This run uses the IHP SG13G2 PDK with a modified .lib file. The gates' delay, capacitance and power values were changed, so the results differ from those of the original IHP SG13G2. The other PDK files (.lef, .gds, wire RC) are unchanged.

`src/rtl/agc_pkg.sv`:
```
// Shared constants and decode helpers for the AGC core slice.
`timescale 1ns/1ps
package agc_pkg;

  localparam int unsigned TP_COUNT = 12;
  localparam int unsigned T05_IDX  = 4;
  localparam int unsigned T12_IDX  = 11;
  localparam int unsigned DATA_W   = 16;
  localparam int unsigned ADDR_W   = 6;
  localparam int unsigned XT_W     = 7;
  localparam int unsigned XB_W     = 8;

  localparam logic [ADDR_W-1:0] ADDR_A    = 6'd0;
  localparam logic [ADDR_W-1:0] ADDR_L    = 6'd1;
  localparam logic [ADDR_W-1:0] ADDR_Q    = 6'd2;
  localparam logic [ADDR_W-1:0] ADDR_EB   = 6'd3;
  localparam logic [ADDR_W-1:0] ADDR_FB   = 6'd4;
  localparam logic [ADDR_W-1:0] ADDR_Z    = 6'd5;
  localparam logic [ADDR_W-1:0] ADDR_BB   = 6'd6;
  localparam logic [ADDR_W-1:0] ADDR_ZERO = 6'd7;

  localparam logic [DATA_W-1:0]   RESTART_Z_DEFAULT = 16'o4000;
  localparam logic [TP_COUNT-1:0] TP_T01            = 12'b0000_0000_0001;

  function automatic logic is_onehot(input logic [7:0] v);
    return (v != 8'd0) && ((v & (v - 8'd1)) == 8'd0);
  endfunction

  function automatic logic [2:0] enc8(input logic [7:0] v);
    logic [2:0] idx;
    idx = 3'd0;
    for (int i = 0; i < 8; i++) begin
      if (v[i]) idx = 3'(i);
    end
    return idx;
  endfunction

endpackage

```
`src/rtl/agc_timepulse.sv`:
```
// Timepulse ring with monitor-stop hold, plus GOJAM restart set/clear logic.
`timescale 1ns/1ps
module agc_timepulse
  import agc_pkg::*;
(
  input  logic                clk,
  input  logic                rst,
  input  logic                strt,
  input  logic                mstp,
  output logic [TP_COUNT-1:0] tp,
  output logic                mct_end,
  output logic                gojam
);

  logic [TP_COUNT-1:0] tp_q, tp_d;
  logic                gojam_q, gojam_d;
  logic                flag_q, flag_d;
  logic                wrap, rise;

  assign wrap = tp_q[T12_IDX] & ~mstp;
  assign rise = strt & ~gojam_q;

  always_ff @(posedge clk or posedge rst) begin
    if (rst) begin
      tp_q    <= TP_T01;
      gojam_q <= 1'b1;
      flag_q  <= 1'b0;
    end else begin
      tp_q    <= tp_d;
      gojam_q <= gojam_d;
      flag_q  <= flag_d;
    end
  end

  // flag_q remembers any restart request seen during the current MCT
  always_comb begin
    tp_d    = {tp_q[TP_COUNT-2:0], tp_q[TP_COUNT-1]};
    gojam_d = gojam_q;
    flag_d  = flag_q | strt;
    if (tp_q[T12_IDX] && mstp) tp_d = tp_q;
    if (wrap && !(flag_q || strt)) gojam_d = 1'b0;
    if (strt) gojam_d = 1'b1;
    if (rise) tp_d = TP_T01;
    if (wrap || rise) flag_d = 1'b0;
  end

  always_comb begin
    tp      = tp_q;
    mct_end = tp_q[T12_IDX];
    gojam   = gojam_q;
  end

endmodule

```
`src/rtl/agc_slice.sv`:
```
// AGC core slice top: backplane-named ports, address decode and the eight
// central registers at addresses 0-7; timing and restart live in agc_timepulse.
`timescale 1ns/1ps
module agc_slice
  import agc_pkg::*;
#(
  parameter logic [DATA_W-1:0] RESTART_Z = RESTART_Z_DEFAULT
) (
  input  logic CLOCK,
  input  logic SIM_RST,
  input  logic VCC,
  input  logic GND,
  input  logic STRT1,
  input  logic STRT2,
  input  logic MSTP,
  input  logic WL01_n, input logic WL02_n, input logic WL03_n, input logic WL04_n,
  input  logic WL05_n, input logic WL06_n, input logic WL07_n, input logic WL08_n,
  input  logic WL09_n, input logic WL10_n, input logic WL11_n, input logic WL12_n,
  input  logic WL13_n, input logic WL14_n, input logic WL15_n, input logic WL16_n,
  input  logic WL15,   input logic WL16,
  input  logic XT0_n,  input logic XT1_n,  input logic XT2_n,  input logic XT3_n,
  input  logic XT4_n,  input logic XT5_n,  input logic XT6_n,
  input  logic XB0_n,  input logic XB1_n,  input logic XB2_n,  input logic XB3_n,
  input  logic XB4_n,  input logic XB5_n,  input logic XB6_n,  input logic XB7_n,
  input  logic ALGA, input logic C24A, input logic C25A, input logic C26A,
  input  logic C27A, input logic C30A, input logic C37P, input logic C40P,
  input  logic C41P, input logic C42P, input logic C43P, input logic C44P,
  input  logic CDUSTB_n, input logic CHINC_n, input logic CYL_n, input logic CYR_n,
  input  logic DINC, input logic DINC_n, input logic EAC_n, input logic EDOP_n,
  input  logic EXTPLS, input logic FETCH0, input logic FETCH0_n, input logic FETCH1,
  input  logic GEQZRO_n, input logic GINH, input logic INCSET_n, input logic INHPLS,
  input  logic INKL, input logic INKL_n, input logic INOTLD, input logic L01_n,
  input  logic L02A_n, input logic L15A_n, input logic L15_n, input logic MCDU,
  input  logic MINC, input logic MNHRPT, input logic MONPCH, input logic MONWBK,
  input  logic MON_n, input logic MSTRTP, input logic MTCSAI, input logic OVNHRP,
  input  logic PCDU, input logic PIPPLS_n, input logic RADRG, input logic RADRZ,
  input  logic RCHAT_n, input logic RCHBT_n, input logic RELPLS, input logic RUPTOR_n,
  input  logic S11, input logic S12, input logic SBY, input logic SHANC_n,
  input  logic SHIFT, input logic SHIFT_n, input logic SR_n, input logic STBE,
  input  logic STBF, input logic STFET1_n, input logic STORE1_n, input logic SUMA16_n,
  input  logic SUMB16_n, input logic YB0_n, input logic YT0_n,
  output logic [TP_COUNT-1:0] TP,
  output logic                MCT_END,
  output logic                GOJAM,
  output logic [DATA_W-1:0]   RD_DATA,
  output logic                RD_VALID
);

  logic unused_ok;
  assign unused_ok = ^{VCC, GND, WL15, WL16, ALGA, C24A, C25A, C26A, C27A, C30A,
                       C37P, C40P, C41P, C42P, C43P, C44P, CDUSTB_n, CHINC_n, CYL_n,
                       CYR_n, DINC, DINC_n, EAC_n, EDOP_n, EXTPLS, FETCH0, FETCH0_n,
                       FETCH1, GEQZRO_n, GINH, INCSET_n, INHPLS, INKL, INKL_n, INOTLD,
                       L01_n, L02A_n, L15A_n, L15_n, MCDU, MINC, MNHRPT, MONPCH,
                       MONWBK, MON_n, MSTRTP, MTCSAI, OVNHRP, PCDU, PIPPLS_n, RADRG,
                       RADRZ, RCHAT_n, RCHBT_n, RELPLS, RUPTOR_n, S11, S12, SBY,
                       SHANC_n, SHIFT, SHIFT_n, SR_n, STBE, STBF, STFET1_n, STORE1_n,
                       SUMA16_n, SUMB16_n, YB0_n, YT0_n};

  logic [TP_COUNT-1:0] tp;
  logic                gojam;

  agc_timepulse u_tp (
    .clk     (CLOCK),
    .rst     (SIM_RST),
    .strt    (STRT1 | STRT2),
    .mstp    (MSTP),
    .tp      (tp),
    .mct_end (MCT_END),
    .gojam   (gojam)
  );

  assign TP    = tp;
  assign GOJAM = gojam;

  logic [XT_W-1:0]   xt;
  logic [XB_W-1:0]   xb;
  logic [DATA_W-1:0] wdata;
  logic              legal, we;
  logic [ADDR_W-1:0] addr;

  assign xt    = ~{XT6_n, XT5_n, XT4_n, XT3_n, XT2_n, XT1_n, XT0_n};
  assign xb    = ~{XB7_n, XB6_n, XB5_n, XB4_n, XB3_n, XB2_n, XB1_n, XB0_n};
  assign wdata = ~{WL16_n, WL15_n, WL14_n, WL13_n, WL12_n, WL11_n, WL10_n, WL09_n,
                   WL08_n, WL07_n, WL06_n, WL05_n, WL04_n, WL03_n, WL02_n, WL01_n};

  always_comb begin
    legal    = is_onehot({1'b0, xt}) && is_onehot(xb);
    addr     = {enc8({1'b0, xt}), enc8(xb)};
    RD_VALID = legal && (addr <= ADDR_ZERO);
    we       = tp[T05_IDX] && !gojam && legal && (addr <= ADDR_BB);
  end

  // EB and FB hold only their bank fields; BB is a view of both
  logic [DATA_W-1:0] a_q, a_d, l_q, l_d, q_q, q_d, z_q, z_d;
  logic [2:0]        eb_q, eb_d;
  logic [4:0]        fb_q, fb_d;

  always_ff @(posedge CLOCK or posedge SIM_RST) begin
    if (SIM_RST) begin
      a_q  <= '0;
      l_q  <= '0;
      q_q  <= '0;
      z_q  <= RESTART_Z;
      eb_q <= '0;
      fb_q <= '0;
    end else begin
      a_q  <= a_d;
      l_q  <= l_d;
      q_q  <= q_d;
      z_q  <= z_d;
      eb_q <= eb_d;
      fb_q <= fb_d;
    end
  end

  always_comb begin
    a_d  = a_q;
    l_d  = l_q;
    q_d  = q_q;
    z_d  = z_q;
    eb_d = eb_q;
    fb_d = fb_q;
    if (we) begin
      case (addr)
        ADDR_A:  a_d = wdata;
        ADDR_L:  l_d = wdata;
        ADDR_Q:  q_d = wdata;
        ADDR_EB: eb_d = wdata[10:8];
        ADDR_FB: fb_d = wdata[14:10];
        ADDR_Z:  z_d = wdata;
        ADDR_BB: begin
          eb_d = wdata[2:0];
          fb_d = wdata[14:10];
        end
        default: ;
      endcase
    end
    if (gojam) z_d = RESTART_Z;
  end

  always_comb begin
    RD_DATA = '0;
    if (RD_VALID) begin
      case (addr)
        ADDR_A:  RD_DATA = a_q;
        ADDR_L:  RD_DATA = l_q;
        ADDR_Q:  RD_DATA = q_q;
        ADDR_EB: RD_DATA = {5'b0, eb_q, 8'b0};
        ADDR_FB: RD_DATA = {1'b0, fb_q, 10'b0};
        ADDR_Z:  RD_DATA = z_q;
        ADDR_BB: RD_DATA = {1'b0, fb_q, 7'b0, eb_q};
        default: RD_DATA = '0;
      endcase
    end
  end

endmodule

```
`config.mk`:
```
export PLATFORM = ihp-sg13g2
export DESIGN_NAME = agc_slice
export DESIGN_NICKNAME = d
export VERILOG_FILES = /design/src/rtl/agc_pkg.sv /design/src/rtl/agc_timepulse.sv /design/src/rtl/agc_slice.sv
export SDC_FILE = /design/constraint.sdc
export NUM_CORES = 1
export LEC_CHECK = 0
export ABC_CLOCK_PERIOD_IN_PS = 3500
export BUFFER_PORTS_ARGS = -buffer_cell sg13g2_buf_1
export CAP_MARGIN = 10
export CORE_MARGIN = 18
export CORE_UTILIZATION = 54
export CTS_BUF_LIST = sg13g2_buf_8
export DETAILED_ROUTE_END_ITERATION = 10
export GPL_ROUTABILITY_DRIVEN = 0
export GPL_TIMING_DRIVEN = 0
export LIB_FILES = /design/modified/sg13g2_stdcell_typ_1p20V_25C.lib
export PLACE_DENSITY_LB_ADDON = 0.25
export SLEW_MARGIN = 25
export SYNTH_ARGS = -nofsm -noshare
export SYNTH_HDL_FRONTEND = slang
export SYNTH_HIERARCHICAL = 1
export SYNTH_SLANG_ARGS = --single-unit
```
`constraint.sdc`:
```
create_clock -name CLOCK -period 3.5 [get_ports CLOCK]
set_clock_uncertainty 0.15 [all_clocks]
set_input_delay 0.525 -clock CLOCK [delete_from_list [all_inputs] [get_ports CLOCK]]
set_output_delay 0.525 -clock CLOCK [all_outputs]
set_load 0.005 [all_outputs]
```
`ihp-sg13g2_excerpts/config.mk`:
```
# Some lines of ihp-sg13g2/config.mk
# A value set with ?= is a default, which the design's own settings replace.
export DONT_USE_CELLS += \
sg13g2_lgcp_1 \
sg13g2_sighold \
sg13g2_slgcp_1 \
sg13g2_dfrbp_2
export IO_PLACER_V ?= Metal2
export IO_PLACER_H ?= Metal3
export MIN_ROUTING_LAYER    ?= Metal2
export MAX_ROUTING_LAYER    ?= Metal5
```
`ihp-sg13g2_excerpts/tech.lef`:
```
# Some lines of ihp-sg13g2/lef/sg13g2_tech.lef
LAYER Metal1
  TYPE ROUTING ;
  DIRECTION HORIZONTAL ;
  PITCH 0.42 ;
  WIDTH 0.16 ;
END Metal1
LAYER Metal2
  TYPE ROUTING ;
  DIRECTION VERTICAL ;
  PITCH 0.48 ;
  WIDTH 0.20 ;
END Metal2
LAYER Metal3
  TYPE ROUTING ;
  DIRECTION HORIZONTAL ;
  PITCH 0.42 ;
  WIDTH 0.20 ;
END Metal3
LAYER Metal4
  TYPE ROUTING ;
  DIRECTION VERTICAL ;
  PITCH 0.48 ;
  WIDTH 0.20 ;
END Metal4
LAYER Metal5
  TYPE ROUTING ;
  DIRECTION HORIZONTAL ;
  PITCH 0.42 ;
  WIDTH 0.20 ;
END Metal5
# Some lines of ihp-sg13g2/lef/sg13g2_stdcell.lef
SITE CoreSite
  CLASS CORE ;
  SIZE 0.48 BY 3.78 ;
END CoreSite
```
`ihp-sg13g2_excerpts/setRC.tcl`:
```
# Some lines of ihp-sg13g2/setRC.tcl
# kohm/um and pF/um, for estimates until the routed wires are extracted.
set_layer_rc -layer Metal2 -resistance 2.53519E-03 -capacitance 1.69121E-04
set_layer_rc -layer Metal3 -resistance 1.54329E-03 -capacitance 1.82832E-04
set_layer_rc -layer Metal4 -resistance 6.31424E-04 -capacitance 1.66454E-04
set_layer_rc -layer Metal5 -resistance 6.84051E-04 -capacitance 8.57431E-05
set_wire_rc -signal -resistance 2.07259E-03 -capacitance 1.73072E-04
set_wire_rc -clock -resistance 2.48603E-03 -capacitance 1.44812E-04
```
`ihp-sg13g2_excerpts/modified/cells.lib`:
```
/* Modified .lib (not the original IHP SG13G2 values) */
/* An excerpt, not the whole library; the values are the modified ones that the flow read. It holds,
   for a selection of cell families, the type with the most total area after synthesis of run 1.
   Some cells of the worst setup path after layout of run 1 are included. Delay tables are given for
   some arcs of that path, cut to the rows and columns near its slews and loads. Where several
   tables fit an arc's edges, the slowest sets its delay; tables that set no delay on this path are
   left out. Further tables are examples, with their first few index points only. Everything else is
   left out. */
/* /design/modified/sg13g2_stdcell_typ_1p20V_25C.lib (modified) */
library (sg13g2_stdcell_typ_1p20V_25C) {
  delay_model : table_lookup;
  capacitive_load_unit (1,pf);
  leakage_power_unit : "1pW";
  time_unit : "1ns";
  voltage_unit : "1V";
  nom_voltage : 1.2;
  power_lut_template (POWER_7x7ds1) {
    variable_1 : input_transition_time;
    variable_2 : total_output_net_capacitance;
  }
  lu_table_template (TIMING_DELAY_7x7ds1) {
    variable_1 : input_net_transition;
    variable_2 : total_output_net_capacitance;
  }
  power_lut_template (passive_POWER_7x1ds1) {
    variable_1 : input_transition_time;
  }
  cell (sg13g2_a21oi_1) {
    area : 9.072;
    cell_leakage_power : 73.2653;
    pin (Y) {
      direction : "output";
      function : "!((A1*A2)+B1)";
      timing () {
        related_pin : "A2";
        timing_sense : negative_unate;
        timing_type : combinational;
        cell_rise (TIMING_DELAY_7x7ds1) {
          index_1 ("0.0186, 0.0966, 0.174, 0.3294");
          index_2 ("0.001, 0.0234");
          values ( \
            "0.104396, 0.354257", \
            "0.157937, 0.41731", \
            "0.190258, 0.470204", \
            "0.232484, 0.563458" \
          );
        }
      }
    }
    pin (A1) {
      direction : "input";
      capacitance : 0.00319476;
    }
    pin (A2) {
      direction : "input";
      capacitance : 0.00323246;
    }
    pin (B1) {
      direction : "input";
      capacitance : 0.00305099;
    }
  }
  cell (sg13g2_a22oi_1) {
    area : 10.8486;
    pin (Y) {
      direction : "output";
      function : "!((A1*A2)+(B1*B2))";
      timing () {
        related_pin : "A2";
        timing_sense : negative_unate;
        timing_type : combinational;
        when : "(A1 * B1)";
        cell_fall (TIMING_DELAY_7x7ds1) {
          index_1 ("0.0186, 0.0966");
          index_2 ("0.001, 0.0234");
          values ( \
            "0.0919264, 0.272369", \
            "0.149285, 0.3433" \
          );
        }
      }
    }
    pin (A1) {
      direction : "input";
      capacitance : 0.00328983;
    }
    pin (A2) {
      direction : "input";
      capacitance : 0.00328143;
    }
    pin (B1) {
      direction : "input";
      capacitance : 0.00322014;
    }
    pin (B2) {
      direction : "input";
      capacitance : 0.00319631;
    }
  }
  cell (sg13g2_and2_1) {
    area : 9.072;
    cell_leakage_power : 178.893;
    pin (X) {
      direction : "output";
      function : "(A*B)";
      timing () {
        related_pin : "A";
        timing_sense : positive_unate;
        timing_type : combinational;
        cell_rise (TIMING_DELAY_7x7ds1) {
          index_1 ("0.0186, 0.0966, 0.174");
          index_2 ("0.001, 0.0234");
          values ( \
            "0.0875127, 0.178308", \
            "0.130003, 0.222083", \
            "0.157887, 0.251057" \
          );
        }
      }
    }
    pin (A) {
      direction : "input";
      capacitance : 0.00203405;
    }
    pin (B) {
      direction : "input";
      capacitance : 0.0020289;
    }
  }
  cell (sg13g2_buf_1) {
    area : 7.2576;
    cell_leakage_power : 77.2219;
    pin (X) {
      direction : "output";
      function : "A";
    }
    pin (A) {
      direction : "input";
      capacitance : 0.00255763;
    }
  }
  cell (sg13g2_buf_2) {
    area : 9.072;
    pin (X) {
      direction : "output";
      function : "A";
      timing () {
        related_pin : "A";
        timing_sense : positive_unate;
        timing_type : combinational;
        cell_rise (TIMING_DELAY_7x7ds1) {
          index_1 ("0.0966, 0.174");
          index_2 ("0.001, 0.0468");
          values ( \
            "0.104729, 0.18449", \
            "0.131861, 0.21328" \
          );
        }
        cell_fall (TIMING_DELAY_7x7ds1) {
          index_1 ("0.174, 0.3294");
          index_2 ("0.001, 0.0468");
          values ( \
            "0.135724, 0.208216", \
            "0.173414, 0.251235" \
          );
        }
      }
    }
    pin (A) {
      direction : "input";
      capacitance : 0.00295976;
    }
  }
  cell (sg13g2_dfrbpq_1) {
    area : 48.9888;
    cell_leakage_power : 423.728;
    pin (Q) {
      direction : "output";
      function : "IQ";
      timing () {
        related_pin : "CLK";
        timing_sense : non_unate;
        timing_type : rising_edge;
        cell_rise (TIMING_DELAY_7x7ds1) {
          index_1 ("0.0186, 0.0966");
          index_2 ("0.001, 0.0234");
          values ( \
            "0.200079, 0.283592", \
            "0.24817, 0.332419" \
          );
        }
      }
    }
    pin (CLK) {
      direction : "input";
      capacitance : 0.00285277;
      internal_power () {
        rise_power (passive_POWER_7x1ds1) {
          index_1 ("0.0186, 0.0966, 0.174");
          values ( \
            "0.00773276, 0.00746235, 0.00748083" \
          );
        }
      }
    }
    pin (D) {
      direction : "input";
      capacitance : 0.00146221;
    }
    pin (RESET_B) {
      direction : "input";
      capacitance : 0.00523926;
    }
    ff (IQ,IQN) {
      clear : "RESET_B'";
      clocked_on : "CLK";
      next_state : "D";
    }
  }
  cell (sg13g2_inv_1) {
    area : 5.4432;
    cell_leakage_power : 64.8933;
    pin (Y) {
      direction : "output";
      function : "!(A)";
      timing () {
        related_pin : "A";
        timing_sense : negative_unate;
        timing_type : combinational;
        cell_rise (TIMING_DELAY_7x7ds1) {
          index_1 ("0.0186, 0.0966, 0.174");
          index_2 ("0.001, 0.0234");
          values ( \
            "0.0236494, 0.0976314", \
            "0.0458084, 0.146486", \
            "0.0568782, 0.185185" \
          );
        }
      }
    }
    pin (A) {
      direction : "input";
      capacitance : 0.00235131;
    }
  }
  cell (sg13g2_mux2_1) {
    area : 18.144;
    cell_leakage_power : 248.802;
    pin (X) {
      direction : "output";
      function : "(!S*A0)+(S*A1)";
      timing () {
        related_pin : "A0";
        timing_sense : positive_unate;
        timing_type : combinational;
        cell_rise (TIMING_DELAY_7x7ds1) {
          index_1 ("0.0186, 0.0966");
          index_2 ("0.001, 0.0234");
          values ( \
            "0.0863164, 0.163473", \
            "0.125117, 0.202637" \
          );
        }
      }
      internal_power () {
        related_pin : "S";
        rise_power (POWER_7x7ds1) {
          index_1 ("0.0186, 0.0966");
          index_2 ("0.001, 0.0234");
          values ( \
            "0.00535529, 0.00557985", \
            "0.0053014, 0.00551457" \
          );
        }
      }
    }
    pin (A0) {
      direction : "input";
      capacitance : 0.00325324;
    }
    pin (A1) {
      direction : "input";
      capacitance : 0.00337499;
    }
    pin (S) {
      direction : "input";
      capacitance : 0.00590886;
    }
  }
  cell (sg13g2_nand2_1) {
    area : 7.2576;
    cell_leakage_power : 66.6214;
    pin (Y) {
      direction : "output";
      function : "!(A*B)";
    }
    pin (A) {
      direction : "input";
      capacitance : 0.0031168;
    }
    pin (B) {
      direction : "input";
      capacitance : 0.00321637;
    }
  }
  cell (sg13g2_nand4_1) {
    area : 10.8864;
    pin (Y) {
      direction : "output";
      function : "!(A*B*C*D)";
      timing () {
        related_pin : "C";
        timing_sense : negative_unate;
        timing_type : combinational;
        cell_fall (TIMING_DELAY_7x7ds1) {
          index_1 ("0.0966, 0.174, 0.3294");
          index_2 ("0.001, 0.0234, 0.039");
          values ( \
            "0.188712, 0.516784, 0.738047", \
            "0.220973, 0.563706, 0.786218", \
            "0.268627, 0.647984, 0.877601" \
          );
        }
      }
    }
    pin (A) {
      direction : "input";
      capacitance : 0.00310071;
    }
    pin (B) {
      direction : "input";
      capacitance : 0.00325117;
    }
    pin (C) {
      direction : "input";
      capacitance : 0.0032714;
    }
    pin (D) {
      direction : "input";
      capacitance : 0.00323929;
    }
  }
  cell (sg13g2_nor2b_1) {
    area : 9.072;
    cell_leakage_power : 148.494;
    pin (Y) {
      direction : "output";
      function : "!(A+!B_N)";
    }
    pin (A) {
      direction : "input";
      capacitance : 0.00321583;
    }
    pin (B_N) {
      direction : "input";
      capacitance : 0.00249252;
    }
  }
  cell (sg13g2_nor3_2) {
    area : 16.3296;
    pin (Y) {
      direction : "output";
      function : "!(A+B+C)";
      timing () {
        related_pin : "A";
        timing_sense : negative_unate;
        timing_type : combinational;
        cell_rise (TIMING_DELAY_7x7ds1) {
          index_1 ("0.174, 0.3294");
          index_2 ("0.001, 0.0468, 0.078");
          values ( \
            "0.167956, 0.49512, 0.706035", \
            "0.196655, 0.555089, 0.769439" \
          );
        }
      }
    }
    pin (A) {
      direction : "input";
      capacitance : 0.00633566;
    }
    pin (B) {
      direction : "input";
      capacitance : 0.00632698;
    }
    pin (C) {
      direction : "input";
      capacitance : 0.00612904;
    }
  }
  cell (sg13g2_o21ai_1) {
    area : 9.072;
    cell_leakage_power : 107.644;
    pin (Y) {
      direction : "output";
      function : "!((A1+A2)*B1)";
      timing () {
        related_pin : "A1";
        timing_sense : negative_unate;
        timing_type : combinational;
        cell_rise (TIMING_DELAY_7x7ds1) {
          index_1 ("0.0186, 0.0966, 0.174");
          index_2 ("0.001, 0.0234");
          values ( \
            "0.110288, 0.368985", \
            "0.157325, 0.422453", \
            "0.187909, 0.468212" \
          );
        }
      }
      internal_power () {
        related_pin : "B1";
        rise_power (POWER_7x7ds1) {
          index_1 ("0.0186, 0.0966, 0.174");
          index_2 ("0.001, 0.0234, 0.039");
          values ( \
            "0.00157079, 0.00204713, 0.00204006", \
            "0.00142854, 0.00182821, 0.00186435", \
            "0.00156606, 0.00169404, 0.00182051" \
          );
        }
      }
    }
    pin (A1) {
      direction : "input";
      capacitance : 0.00269724;
    }
    pin (A2) {
      direction : "input";
      capacitance : 0.00267248;
    }
    pin (B1) {
      direction : "input";
      capacitance : 0.0025677;
    }
  }
  cell (sg13g2_or2_1) {
    area : 9.072;
    cell_leakage_power : 73.5328;
    pin (X) {
      direction : "output";
      function : "(A+B)";
    }
    pin (A) {
      direction : "input";
      capacitance : 0.00204906;
    }
    pin (B) {
      direction : "input";
      capacitance : 0.00190661;
    }
  }
  cell (sg13g2_or3_1) {
    area : 12.7008;
    pin (X) {
      direction : "output";
      function : "(A+B+C)";
      timing () {
        related_pin : "C";
        timing_sense : positive_unate;
        timing_type : combinational;
        cell_fall (TIMING_DELAY_7x7ds1) {
          index_1 ("0.0186, 0.0966, 0.174");
          index_2 ("0.001, 0.0234, 0.039, 0.0648");
          values ( \
            "0.226406, 0.376594, 0.453794, 0.572155", \
            "0.284023, 0.435519, 0.51211, 0.631259", \
            "0.330374, 0.484496, 0.562036, 0.681621" \
          );
        }
      }
    }
    pin (A) {
      direction : "input";
      capacitance : 0.00215321;
    }
    pin (B) {
      direction : "input";
      capacitance : 0.00209793;
    }
    pin (C) {
      direction : "input";
      capacitance : 0.00199456;
    }
  }
  cell (sg13g2_xnor2_1) {
    area : 14.5152;
    cell_leakage_power : 140.232;
    pin (Y) {
      direction : "output";
      function : "!(A^B)";
      timing () {
        related_pin : "A";
        timing_sense : non_unate;
        timing_type : combinational;
        cell_rise (TIMING_DELAY_7x7ds1) {
          index_1 ("0.0186, 0.0966, 0.174");
          index_2 ("0.001, 0.0234");
          values ( \
            "0.0582038, 0.199464", \
            "0.0876734, 0.233884", \
            "0.105981, 0.263613" \
          );
        }
      }
    }
    pin (A) {
      direction : "input";
      capacitance : 0.00612775;
    }
    pin (B) {
      direction : "input";
      capacitance : 0.00554626;
    }
  }
}
```
Results with the modified .lib:
# Word level (Yosys, flattened, before mapping)
# Index checks and enable logic that the tools add are counted.
# classes
add_sub_neg	2
multipliers	0
div_mod_pow	0
n_lt_le_gt_ge	2
n_eq_ne	7
shift	0
muxes	24
bitwise_logic	11
reduce_logical	29
# op_table
operator	count
$pmux 16 s7	1
$mux 16	4
$mux 3	11
$mux 12	2
$eq 6x3->1 const B	3
$logic_not 8->1	2
$not 16->16	1
$eq 6x2->1 const B	2
$le 6x3->1 const B	2
$reduce_and 2->1	6
$logic_and 1x1->1	9
$and 7x8->8	1
$and 8x8->8	1
$not 8->8	1
$reduce_bool 2->1	4
$reduce_bool 8->1	1
$sub 7x1->8 const B	1
$sub 8x1->8 const B	1
$not 7->7	1
$reduce_bool 7->1	1
$eq 6x1->1 const B	1
$logic_not 6->1	1
$pmux 3 s2	1
$mux 1	5
7 further kinds	12
# word_totals
reg_bits	86
latch_bits	0
ramBits	0
mem_bits_ro	0
input_bits	107
out_inout_bits	31
memories	0

# Logic depth before layout (Yosys ltp)
# Gate-level depths: netlist of run 1.
# depth
word_depth	12
ltp_mapped	10
ltp_nobuf	7

# By module
# Netlist of run 1, hierarchy kept.
# by_module_without_submodules
module	n_inst	cells_per_inst	area_each_um2	seq_area_each_um2
agc_slice	1	414	6998.9	3527.2
agc_timepulse	1	63	1097.7	685.8

# Worst setup path after synthesis of run 1
# Ideal clock, no wire load.
# synth_path
path_type	input to output
startpoint	input port XB5_n
endpoint	output port RD_DATA[15]
t_arrival_ns	2.334
path_slack_ns	0.491
path_stages	6
path_buffers	1
cell_sequence	buf_8 > nand4_1 > or3_1 > nor3_1 > a22oi_1 > a21oi_1
# synth_between
elab_chain_len	8
# synth_lines
element	line_no	rtl
start: declaration	agc_slice.sv:24	input logic XB4_n, input logic XB5_n, input logic XB6_n, input logic XB7_n,
$not 8->8 *	agc_slice.sv:83	assign xb = ~{XB7_n, XB6_n, XB5_n, XB4_n, XB3_n, XB2_n, XB1_n, XB0_n};
$sub 8x1->8	agc_pkg.sv:26	return (v != 8'd0) && ((v & (v - 8'd1)) == 8'd0);
$and 8x8->8	agc_pkg.sv:26	
$logic_not 8->1	agc_pkg.sv:26	
$logic_and 1x1->1	agc_pkg.sv:26	
$logic_and 1x1->1	agc_slice.sv:88	legal = is_onehot({1'b0, xt}) && is_onehot(xb);
$logic_and 1x1->1	agc_slice.sv:90	RD_VALID = legal && (addr <= ADDR_ZERO);
$mux 16 *	agc_slice.sv:144	if (RD_VALID) begin
end: declaration	agc_slice.sv:45	output logic [DATA_W-1:0] RD_DATA,
# Every way passes the cells marked *; elsewhere a longest branch is shown, timed or not.

# Final worst setup path of run 1
# layout_path
startpoint	input port XB4_n
endpoint	output port RD_DATA[15]
# layout_between
elab_chain_len	8
# layout_lines
element	line_no
start: declaration	agc_slice.sv:24
$not 8->8 *	agc_slice.sv:83
$sub 8x1->8 or $mux 3 (tied branches)	agc_pkg.sv:26, agc_pkg.sv:33
$and 8x8->8 or $mux 3 (tied branches)	agc_pkg.sv:26, agc_pkg.sv:33
$logic_not 8->1 or $mux 3 (tied branches)	agc_pkg.sv:26, agc_pkg.sv:33
$logic_and 1x1->1 or $mux 3 (tied branches)	agc_pkg.sv:26, agc_pkg.sv:33
$logic_and 1x1->1, or another cell as far along	agc_slice.sv:88
$logic_and 1x1->1 or $pmux 16 s7 (tied branches)	agc_slice.sv:90, agc_slice.sv:145
$mux 16 *	agc_slice.sv:144
# Marked as above.

# The excerpt's cells in the synthesized netlist of run 1
# synth_cell_usage
lib_cell	count	area_um2
dfrbpq_1	86	4213.0
o21ai_1	88	798.3
mux2_1	32	580.6
nand2_1	48	348.4
a21oi_1	36	326.6
a22oi_1	27	292.9
nor2b_1	18	163.3
buf_1	22	159.7
inv_1	20	108.9
and2_1	10	90.7
nand4_1	8	87.1
buf_2	5	45.4
or2_1	5	45.4
xnor2_1	1	14.5
or3_1	1	12.7
other types (13)	70	809.2
total	477	8096.6

# Worst setup path after layout of run 1, arc by arc
# Loads are pin plus wire capacitance. Wire resistance can move a delay away from a plain table lookup.
# layout_launch
path_type	input to output
port_arrival_ns	0.5250
# layout_arcs
lib_cell	arc	edges	wire_delay_in_ns	in_slew_ns	fanout	output_load_pF	cell_delay_ns	out_arrival_ns
buf_1	A->X	rise->rise	0.0001	0.0001	2	0.0088	0.0723	0.5973
buf_1	A->X	rise->rise	0.0000	0.0490	8	0.0308	0.1670	0.7644
nand4_1	C->Y	rise->fall	0.0002	0.1470	1	0.0039	0.2535	1.0181
buf_2	A->X	fall->fall	0.0000	0.1760	5	0.0284	0.1795	1.1976
or3_1	C->X	fall->fall	0.0002	0.0662	3	0.0265	0.4274	1.6252
nor3_2	A->Y	fall->rise	0.0003	0.2118	1	0.0077	0.2237	1.8493
buf_2	A->X	rise->rise	0.0001	0.1686	5	0.0335	0.1871	2.0365
a22oi_1	A2->Y	rise->fall	0.0007	0.0899	1	0.0048	0.1770	2.2142
a21oi_1	A2->Y	fall->rise	0.0000	0.1292	1	0.0119	0.3022	2.5164
buf_1	A->X	rise->rise	0.0002	0.2423	1	0.0076	0.1532	2.6698
# layout_capture
t_arrival_ns	2.6699
required_ns	2.8250
path_slack_ns	0.1551

Results with the modified .lib:
==> metrics.txt, run 1 <==
Pwr Density 170 nW/um^2; share of cells above drive strength 1 9.66%; count of final hold-check violations 0; flop-to-flop setup slack 0.43 ns; CP peak stage delay 0.43 ns; max_cap viols 0; total grt overflow 0; Ant. Diodes 0; peak supply drop 2.16 mV; Critical Path Sink RD_DATA[15]; Yosys cell types 28; Iter 0 DRT Violations 297; Vias/cell 6.72; first-pass GRT wire length 28500 um; top cell type by total area after synthesis dfrbpq_1; Skew-Pair Late Insertion Delay 0.27 ns; Routed Antenna Nets 0; root buf cell buf_8; Yosys reg bits 86; Buf+Inv Stages, Crit Path 5; iteration count of the initial detailed-routing pass 5; Avg Cell Area, Syn 17.0 sq um; depth of the worst hold-timing path 1; Final Instance Area 9500 sq um; Worst setup EP type output pin; wire per inst 30.0 um; Die Width 158 um; CTS hold repair buffers 0; placed cell areas 8870 sq um; HPWL after DPL 14200 um; synthesized cell area 8100 sq um; Period Utilization, post-route 95.6%; pin count of the biggest net entering global routing 17; Most common cell on crit path buf_1; CTS Buf Count 17; critical path depth 10; FF-to-FF Start u_tp/gojam; Final setup violation count 0; PortBufs 66; Mapped Nets 584; # nets final 720; synth cell count leaders 88 x o21ai_1, 86 x dfrbpq_1, 48 x nand2_1; initial core utilization 54.9%; worst-path cell chain buf_1, buf_1, nand4_1, buf_2, or3_1, nor3_2, buf_2, a22oi_1, a21oi_1, buf_1; Worst EP arrival 2.67 ns; top-count cell post-synth o21ai_1; Hold Crit Class reg2reg; Final min period 3.34 ns; Reg2Reg Depth 12; highest-delay cell along the critical path or3_1; worst hold slack 0.254 ns; CP startpoint XB4_n; Worst-Margin Slew 0.569 ns; DRC 0; CTS HTree Levels 4; P_leak 267 nW; Core Rows 32; CTS tree done; die area 25100 sq um; startpoint types primary input; cells after synthesis 477; Yosys Warn Count 4; Total Power 1.61 mW; CP required 2.82 ns; # Taps 0; Routed WL 18600 um; FF-to-FF End q_q[0]; setup_tns 0 ns; status complete, but fails checks; final slew viol count 0; Reg clk slew, reported paths 0.04 ns; vias 4175; IO Count 138; Worst slew margin 77.3%; Worst Path Max Fanout 8; Die Height 158 um; top cell family by delay on the critical path simple AND/OR/NAND/NOR gates; top-area cell type share of the netlist area 52.0%; number of antenna violations at the first check in global routing 0; pins over their fanout limit 1; GRT Util Overall 9.95%; f_max 299 MHz; Area Growth Syn to Fin 17.4%; Max clock buf depth 2; vias in the first global route 4177; Crit Path Category in2out; top_reg_cell synth dfrbpq_1; core area 14700 sq um; violated checks fanout limit; sequential area share after synthesis 52.0%; top post-synthesis cells by area dfrbpq_1 52%, o21ai_1 9.9%, mux2_1 7.2%; CTS sink count 86; RSZ-0062 raised after global routing no
==> cell usage in the layout (no fill, tap or decap), types with 2 or more instances in the layout <==
| master | n |
|---|---|
| a21oi_2 | 3 |
| and3_1 | 2 |
| nand2_1 | 47 |
| or2_1 | 5 |
| nor2_2 | 5 |
| nand2_2 | 6 |
| nor4_2 | 2 |
| nand4_1 | 8 |
| nor2_1 | 13 |
| a21o_1 | 3 |
| a21oi_1 | 33 |
| nand2b_1 | 13 |
| a221oi_1 | 6 |
| o21ai_1 | 88 |
| mux2_1 | 32 |
| and2_1 | 10 |
| inv_1 | 30 |
| and4_1 | 3 |
| nor3_2 | 2 |
| dfrbpq_1 | 86 |
| buf_1 | 128 |
| buf_2 | 12 |
| buf_4 | 6 |
| a22oi_1 | 27 |
| nand3_1 | 6 |
| nor2b_1 | 18 |
| buf_8 | 24 |
==> state kept, by name, indices dropped and copies added (netlist names) <==
register / flops
u_tp/gojam: 1
fb_q: 5
eb_q: 3
z_q: 16
a_q: 16
u_tp/tp: 12
q_q: 16
l_q: 16
u_tp/flag_q: 1
==> cell type report <==
class / instances / area (sq um)
Buffer: 36 / 383
Clock buffer: 17 / 401
Clock inverter: 10 / 54.4
Fill cell: 757 / 5240
Inverter: 20 / 109
Multi-Input combinational cell: 335 / 3440
Sequential cell: 86 / 4210
Timing Repair Buffer: 117 / 907
==> through the flow <==
step	util (%)	instances	setup WS, ns
6_report	64.4	621	0.155
5_1_grt	64.4	621	0.0459
4_1_cts	63.8	617	-0.0530
3_5_place_dp	60.1	583	-0.681
3_3_place_gp	58.2	543	-0.568
2_1_floorplan	-	477	0.491
==> per-layer routing <==
| metal | share of wire, % | wire, um | GRT usage, % |
|---|---|---|---|
| Metal2 | 49 | 9030 | 24.7 |
| Metal3 | 45 | 8450 | 15.7 |
| Metal4 | 6.0 | 1120 | 0.557 |
| Metal5 | 0.10 | 19 | 0 |
==> report_power, final <==
group          switching, mW  internal, mW  total (mW)
registers             0.0313         0.983        1.01
clock network          0.264         0.185       0.450
logic                  0.100        0.0475       0.148
total                  0.396          1.22        1.61
==> how the worst min path moves through the flow <==
stage / startpoint / end / slack (ns)
finish: q_q[14] / q_q[14] / 0.25
global route: fb_q[4] / fb_q[4] / 0.27
CTS: q_q[12] / q_q[12] / 0.26
detailed placement: l_q[13] / l_q[13] / 0.24
global placement: q_q[13] / q_q[13] / 0.24
floorplan: l_q[10] / l_q[10] / 0.22
==> kinds of logic after synthesis <==
logic type             count (synthesis)  share of synthesized area (%)
AO/OA/AOI/OAI                        160                           19.1
buffers and inverters                 56                           6.05
multiplexers                          32                           7.17
AND/OR/NAND/NOR                      142                           15.5
XOR/XNOR                               1                          0.179
flip-flops                            86                           52.0
==> repair_timing <==
action / CTS / global route
gates cloned: 0 / 0
endpoints found under the setup margin: 36 / 17
pin swaps: 4 / 4
hold endpoints to repair: 0 / 0
setup buffers: 7 / 4
gates resized for setup: 7 / 11
(Power assumes the default switching activity.)
==> run 2: changes to the inputs <==
Settings changed: GPL_TIMING_DRIVEN 0 to not set, SETUP_SLACK_MARGIN set to 0.15.
Results with the modified .lib:
==> run 2 against run 1 <==
Against the previous run: the flow still finishes with violations (fanout limit); critical path depth shrank 1; cell count fell by 0.64%; global-route usage shrank 0.89 points; clock power barely moved; fmax increased by 3.2%; first-iteration DRC count down 9.1%; largest power group unchanged; sequential share of layout area grew 0.96 points; largest cell class unchanged.
==> metrics.txt, run 2 (synthesized netlist as in run 1, its figures left out) <==
CTS HTree Levels 4; setup_tns 0 ns; RSZ-0062 raised after global routing no; placed cell areas 8670 sq um; violated checks fanout limit; Final min period 3.24 ns; Total Power 1.61 mW; DRC 0; CP required 2.82 ns; Pwr Density 173 nW/um^2; Reg clk slew, reported paths 0.03 ns; peak supply drop 2.63 mV; Area Growth Syn to Fin 14.9%; worst hold slack 0.250 ns; CTS hold repair buffers 0; Routed Antenna Nets 0; count of final hold-check violations 0; GRT Util Overall 9.06%; Die Width 158 um; total grt overflow 0; Final Instance Area 9300 sq um; Ant. Diodes 0; clock network power share 28.1%; Buf+Inv Stages, Crit Path 4; Worst Path Max Fanout 7; share of cells above drive strength 1 6.97%; part of the power in registers 63.1%; Worst setup EP type output pin; Skew-Pair Late Insertion Delay 0.27 ns; Worst-Margin Slew 0.484 ns; routed wl Metal4 1020 um; Most common cell on crit path buf_1; root buf cell buf_8; CP startpoint XB6_n; iteration count of the initial detailed-routing pass 5; Switching Fraction 24.5%; Switch Pwr 394 uW; Placed Cells incl. Taps 572; most frequent cells in the layout 139 x buf_1, 88 x o21ai_1, 86 x dfrbpq_1; CTS Buf Count 17; commonest non-fill, non-tap cell in the layout buf_1; Worst slew margin 80.7%; FF-to-FF Start u_tp/gojam; Internal Pwr Total 1.21 mW; final slew viol count 0; Gate power share 8.7%; top cell family by delay on the critical path simple AND/OR/NAND/NOR gates; Core Rows 32; highest-delay cell along the critical path or3_1; PortBufs 66; Cell Count, Final, Fillers Out 617; vias 4048; worst-path cell chain buf_1, nand4_1, or3_1, buf_1, nor3_2, buf_1, a22oi_1, a21oi_2, buf_1; Crit Path Category in2out; Iter 0 DRT Violations 270; flop-to-flop setup slack 0.68 ns; P_leak 275 nW; Metal2 wire length 8000 um; startpoint types primary input; Die Height 158 um; max_cap viols 0; CP peak stage delay 0.52 ns; # nets final 716; f_max 309 MHz; pins over their fanout limit 1; initial core utilization 54.9%; core area 14700 sq um; number of antenna violations at the first check in global routing 0; IO Count 138; vias in the first global route 4155; Vias/cell 6.56; first-pass GRT wire length 26700 um; HPWL after DPL 12600 um; hold wc startpoint l_q[11]; CTS tree done; pin count of the biggest net entering global routing 17; Metal3 WL 7760 um; CTS sink count 86; Max clock buf depth 2; wire per inst 27.2 um; Period Utilization, post-route 92.6%; Hold Crit Class reg2reg; Worst EP arrival 2.57 ns; status complete, but fails checks; # Taps 0; Final setup violation count 0; die area 25100 sq um; Routed WL 16800 um
run 2: cell count changes in the layout (fill, tap and decap cells not counted), sizes merged:
cell	previous run	this run
buf	170	166
run 2: repair_timing:
action	in CTS	in global routing
gates resized for setup	1	9
pin swaps	1	14
setup buffers	1	17
endpoints found under the hold margin	0	0
endpoints found under the setup margin	6	21
run 2: metrics by stage:
step | worst slack [ns] | util, %
floorplan | 0.491 | -
finish | 0.259 | 63.1
global route | 0.0877 | 63.1
detailed placement | -0.0575 | 58.8
CTS | 0.143 | 62.0
global placement | 0.0355 | 58.8
run 2: final cells by class:
type	count	area, sq um
Inverter	20	109
Fill cell	751	5450
Sequential cell	86	4210
Timing Repair Buffer	149	1100
Clock inverter	10	54.4
Clock buffer	17	401
Multi-Input combinational cell	335	3430
run 2: path summary, 6_finish.rpt:
path                                   end  depth (start not counted)
worst max-delay path            RD_DATA[7]                          9
worst max register to register     l_q[15]                         10
worst min-delay path               l_q[11]                          1
min in group asynchronous           l_q[3]                          2
max in group asynchronous           a_q[4]                          5
worst min register to register     l_q[11]                          1
run 2: power by group through the flow:
stage / Clock, mW / Combinational, mW / Sequential [mW]
6_report: 0.452 / 0.140 / 1.01
5_1_grt: 0.494 / 0.162 / 1.02
4_1_cts: 0.460 / 0.140 / 1.01
3_5_place_dp: 0 / 0.139 / 1.02
3_3_place_gp: 0 / 0.135 / 1.02
2_1_floorplan: 0 / 0.0778 / 1.02
run 2: metal layers:
metal	part of all wire, %	track usage, %	vias to the layer above
Metal4	6.1	0.287	0
Metal1	-	-	2017
Metal3	46	15.0	143
Metal5	0	0	-
Metal2	48	21.8	1888
==> run 3: changes to the inputs <==
Settings changed: BUFFER_PORTS_ARGS -buffer_cell sg13g2_buf_1 to -buffer_cell sg13g2_buf_4.
Results with the modified .lib:
==> run 3 against run 2 <==
Against the previous run: the flow still finishes with violations (fanout limit); critical path depth grew 1; clock-buffer cell count is the same; clock power shrank 1%; sequential cell count is the same; core utilization grew 3.0 points; fmax grew 0.84%.
==> metrics.txt, run 3 (synthesized netlist as in run 1, its figures left out) <==
Reg clk slew, reported paths 0.04 ns; commonest non-fill, non-tap cell in the layout o21ai_1; setup_tns 0 ns; final slew viol count 0; Worst Path Max Fanout 5; FF-to-FF End a_q[3]; Core Rows 32; Util after Layout 66.1%; Gate power share 10.2%; Die Height 158 um; Switch Pwr 393 uW; CTS HTree Levels 4; iteration count of the initial detailed-routing pass 5; vias 4028; Worst-Margin Slew 0.624 ns; Switching Fraction 24.1%; count of final hold-check violations 0; Routed WL 16800 um; # nets final 713; GRT Util Overall 8.99%; Hold Crit Class reg2reg; hold wc startpoint q_q[13]; CTS sink count 86; core area 14700 sq um; wire per inst 27.4 um; Area Growth Syn to Fin 20.4%; CP required 2.82 ns; pins over their fanout limit 1; Max clock buf depth 2; # Taps 0; Routed Antenna Nets 0; CTS Buf Count 17; first-pass GRT wire length 26500 um; RSZ-0062 raised after global routing no; pin count of the biggest net entering global routing 17; root buf cell buf_8; Worst EP arrival 2.54 ns; Pwr Density 167 nW/um^2; CTS tree done; most frequent cells in the layout 88 x o21ai_1, 86 x dfrbpq_1, 74 x buf_1; startpoint types primary input; Total Power 1.63 mW; initial core utilization 54.9%; violated checks fanout limit; share of cells above drive strength 1 17.1%; Internal Pwr Total 1.24 mW; clock network power share 27.4%; P_leak 263 nW; total grt overflow 0; Skew-Pair Late Insertion Delay 0.27 ns; Worst slew margin 75.1%; Die Width 158 um; depth of the worst hold-timing path 1; Iter 0 DRT Violations 277; Vias/cell 6.56; Crit Path Category in2out; max_cap viols 0; Cell Count, Final, Fillers Out 614; FF-to-FF Start u_tp/gojam; HPWL after DPL 12700 um; PortBufs 66; vias in the first global route 4097; die area 25100 sq um; Reg2Reg Depth 8; Period Utilization, post-route 91.8%; flop-to-flop setup slack 0.69 ns; peak supply drop 2.70 mV; IO Count 138; Final setup violation count 0; Placed Cells incl. Taps 573; DRC 0; Hold Crit Endpoint q_q[13]; f_max 311 MHz; Final min period 3.21 ns; part of the power in registers 62.5%; Ant. Diodes 0; Worst setup EP type output pin; status complete, but fails checks; number of antenna violations at the first check in global routing 0; CTS hold repair buffers 0
run 3: changes by cell type in the layout (fill, tap and decap cells not counted):
cell | before | now
a21o_1 | 2 | 1
a21o_2 | 1 | 2
buf_2 | 10 | 6
nor2_1 | 15 | 14
buf_1 | 139 | 74
nor2_2 | 3 | 4
a21oi_1 | 32 | 34
a21oi_2 | 4 | 2
buf_4 | 0 | 66
run 3: final cells by class:
type	count	area [sq um]
Multi-Input combinational cell	335	3420
Timing Repair Buffer	146	1550
Sequential cell	86	4210
Clock inverter	10	54.4
Clock buffer	17	401
Inverter	20	109
Fill cell	731	5000
run 3: worst max-delay path, stage by stage:
cell,delay (ns)
buf_4,0.07
nand2b_1,0.22
a21o_2,0.39
buf_1,0.13
a21oi_1,0.18
buf_1,0.21
a22oi_1,0.19
nand2b_1,0.24
a21oi_1,0.23
buf_4,0.16
run 3: timing repair:
action | CTS | global route
pin swaps | 1 | 9
resized for setup | 2 | 5
setup endpoints to repair | 6 | 19
setup buffers | 2 | 12
run 3: worst max path at each step:
stage           from          end  slack, ns  cells past startpoint
3_3_place_gp   XB4_n      a_q[15]      0.002                      9
6_report       XB1_n  RD_DATA[13]       0.29                     10
3_5_place_dp   XT6_n       a_q[3]       0.05                      8
2_1_floorplan  XB5_n  RD_DATA[15]       0.49                      6
5_1_grt        XB1_n  RD_DATA[13]       0.12                     10
4_1_cts        XB1_n   RD_DATA[7]       0.17                     10
run 3: metal layers:
metal	vias up	GRT usage, %	wire length, um
Metal2	1845	22.1	8310
Metal1	2010	-	-
Metal4	0	0.395	928
Metal3	173	14.4	7580
Metal5	-	0	0
run 3: through the flow:
stage / setup slack, ns / area, sq um / hold WS (ns)
final: 0.286 / 9750 / 0.250
after global routing: 0.118 / 9750 / 0.268
after CTS: 0.166 / 9640 / 0.256
after detailed placement: 0.0458 / 9160 / 0.241
after global placement: 0.00222 / 9160 / 0.237
after floorplan: 0.491 / 8100 / 0.224
run 3: power by group through the flow:
stage | clock, mW | sequential [mW] | combinational (mW)
global route | 0.490 | 1.02 | 0.188
floorplan | 0 | 1.02 | 0.0778
finish | 0.446 | 1.02 | 0.165
CTS | 0.455 | 1.02 | 0.165
global placement | 0 | 1.03 | 0.159
detailed placement | 0 | 1.03 | 0.165
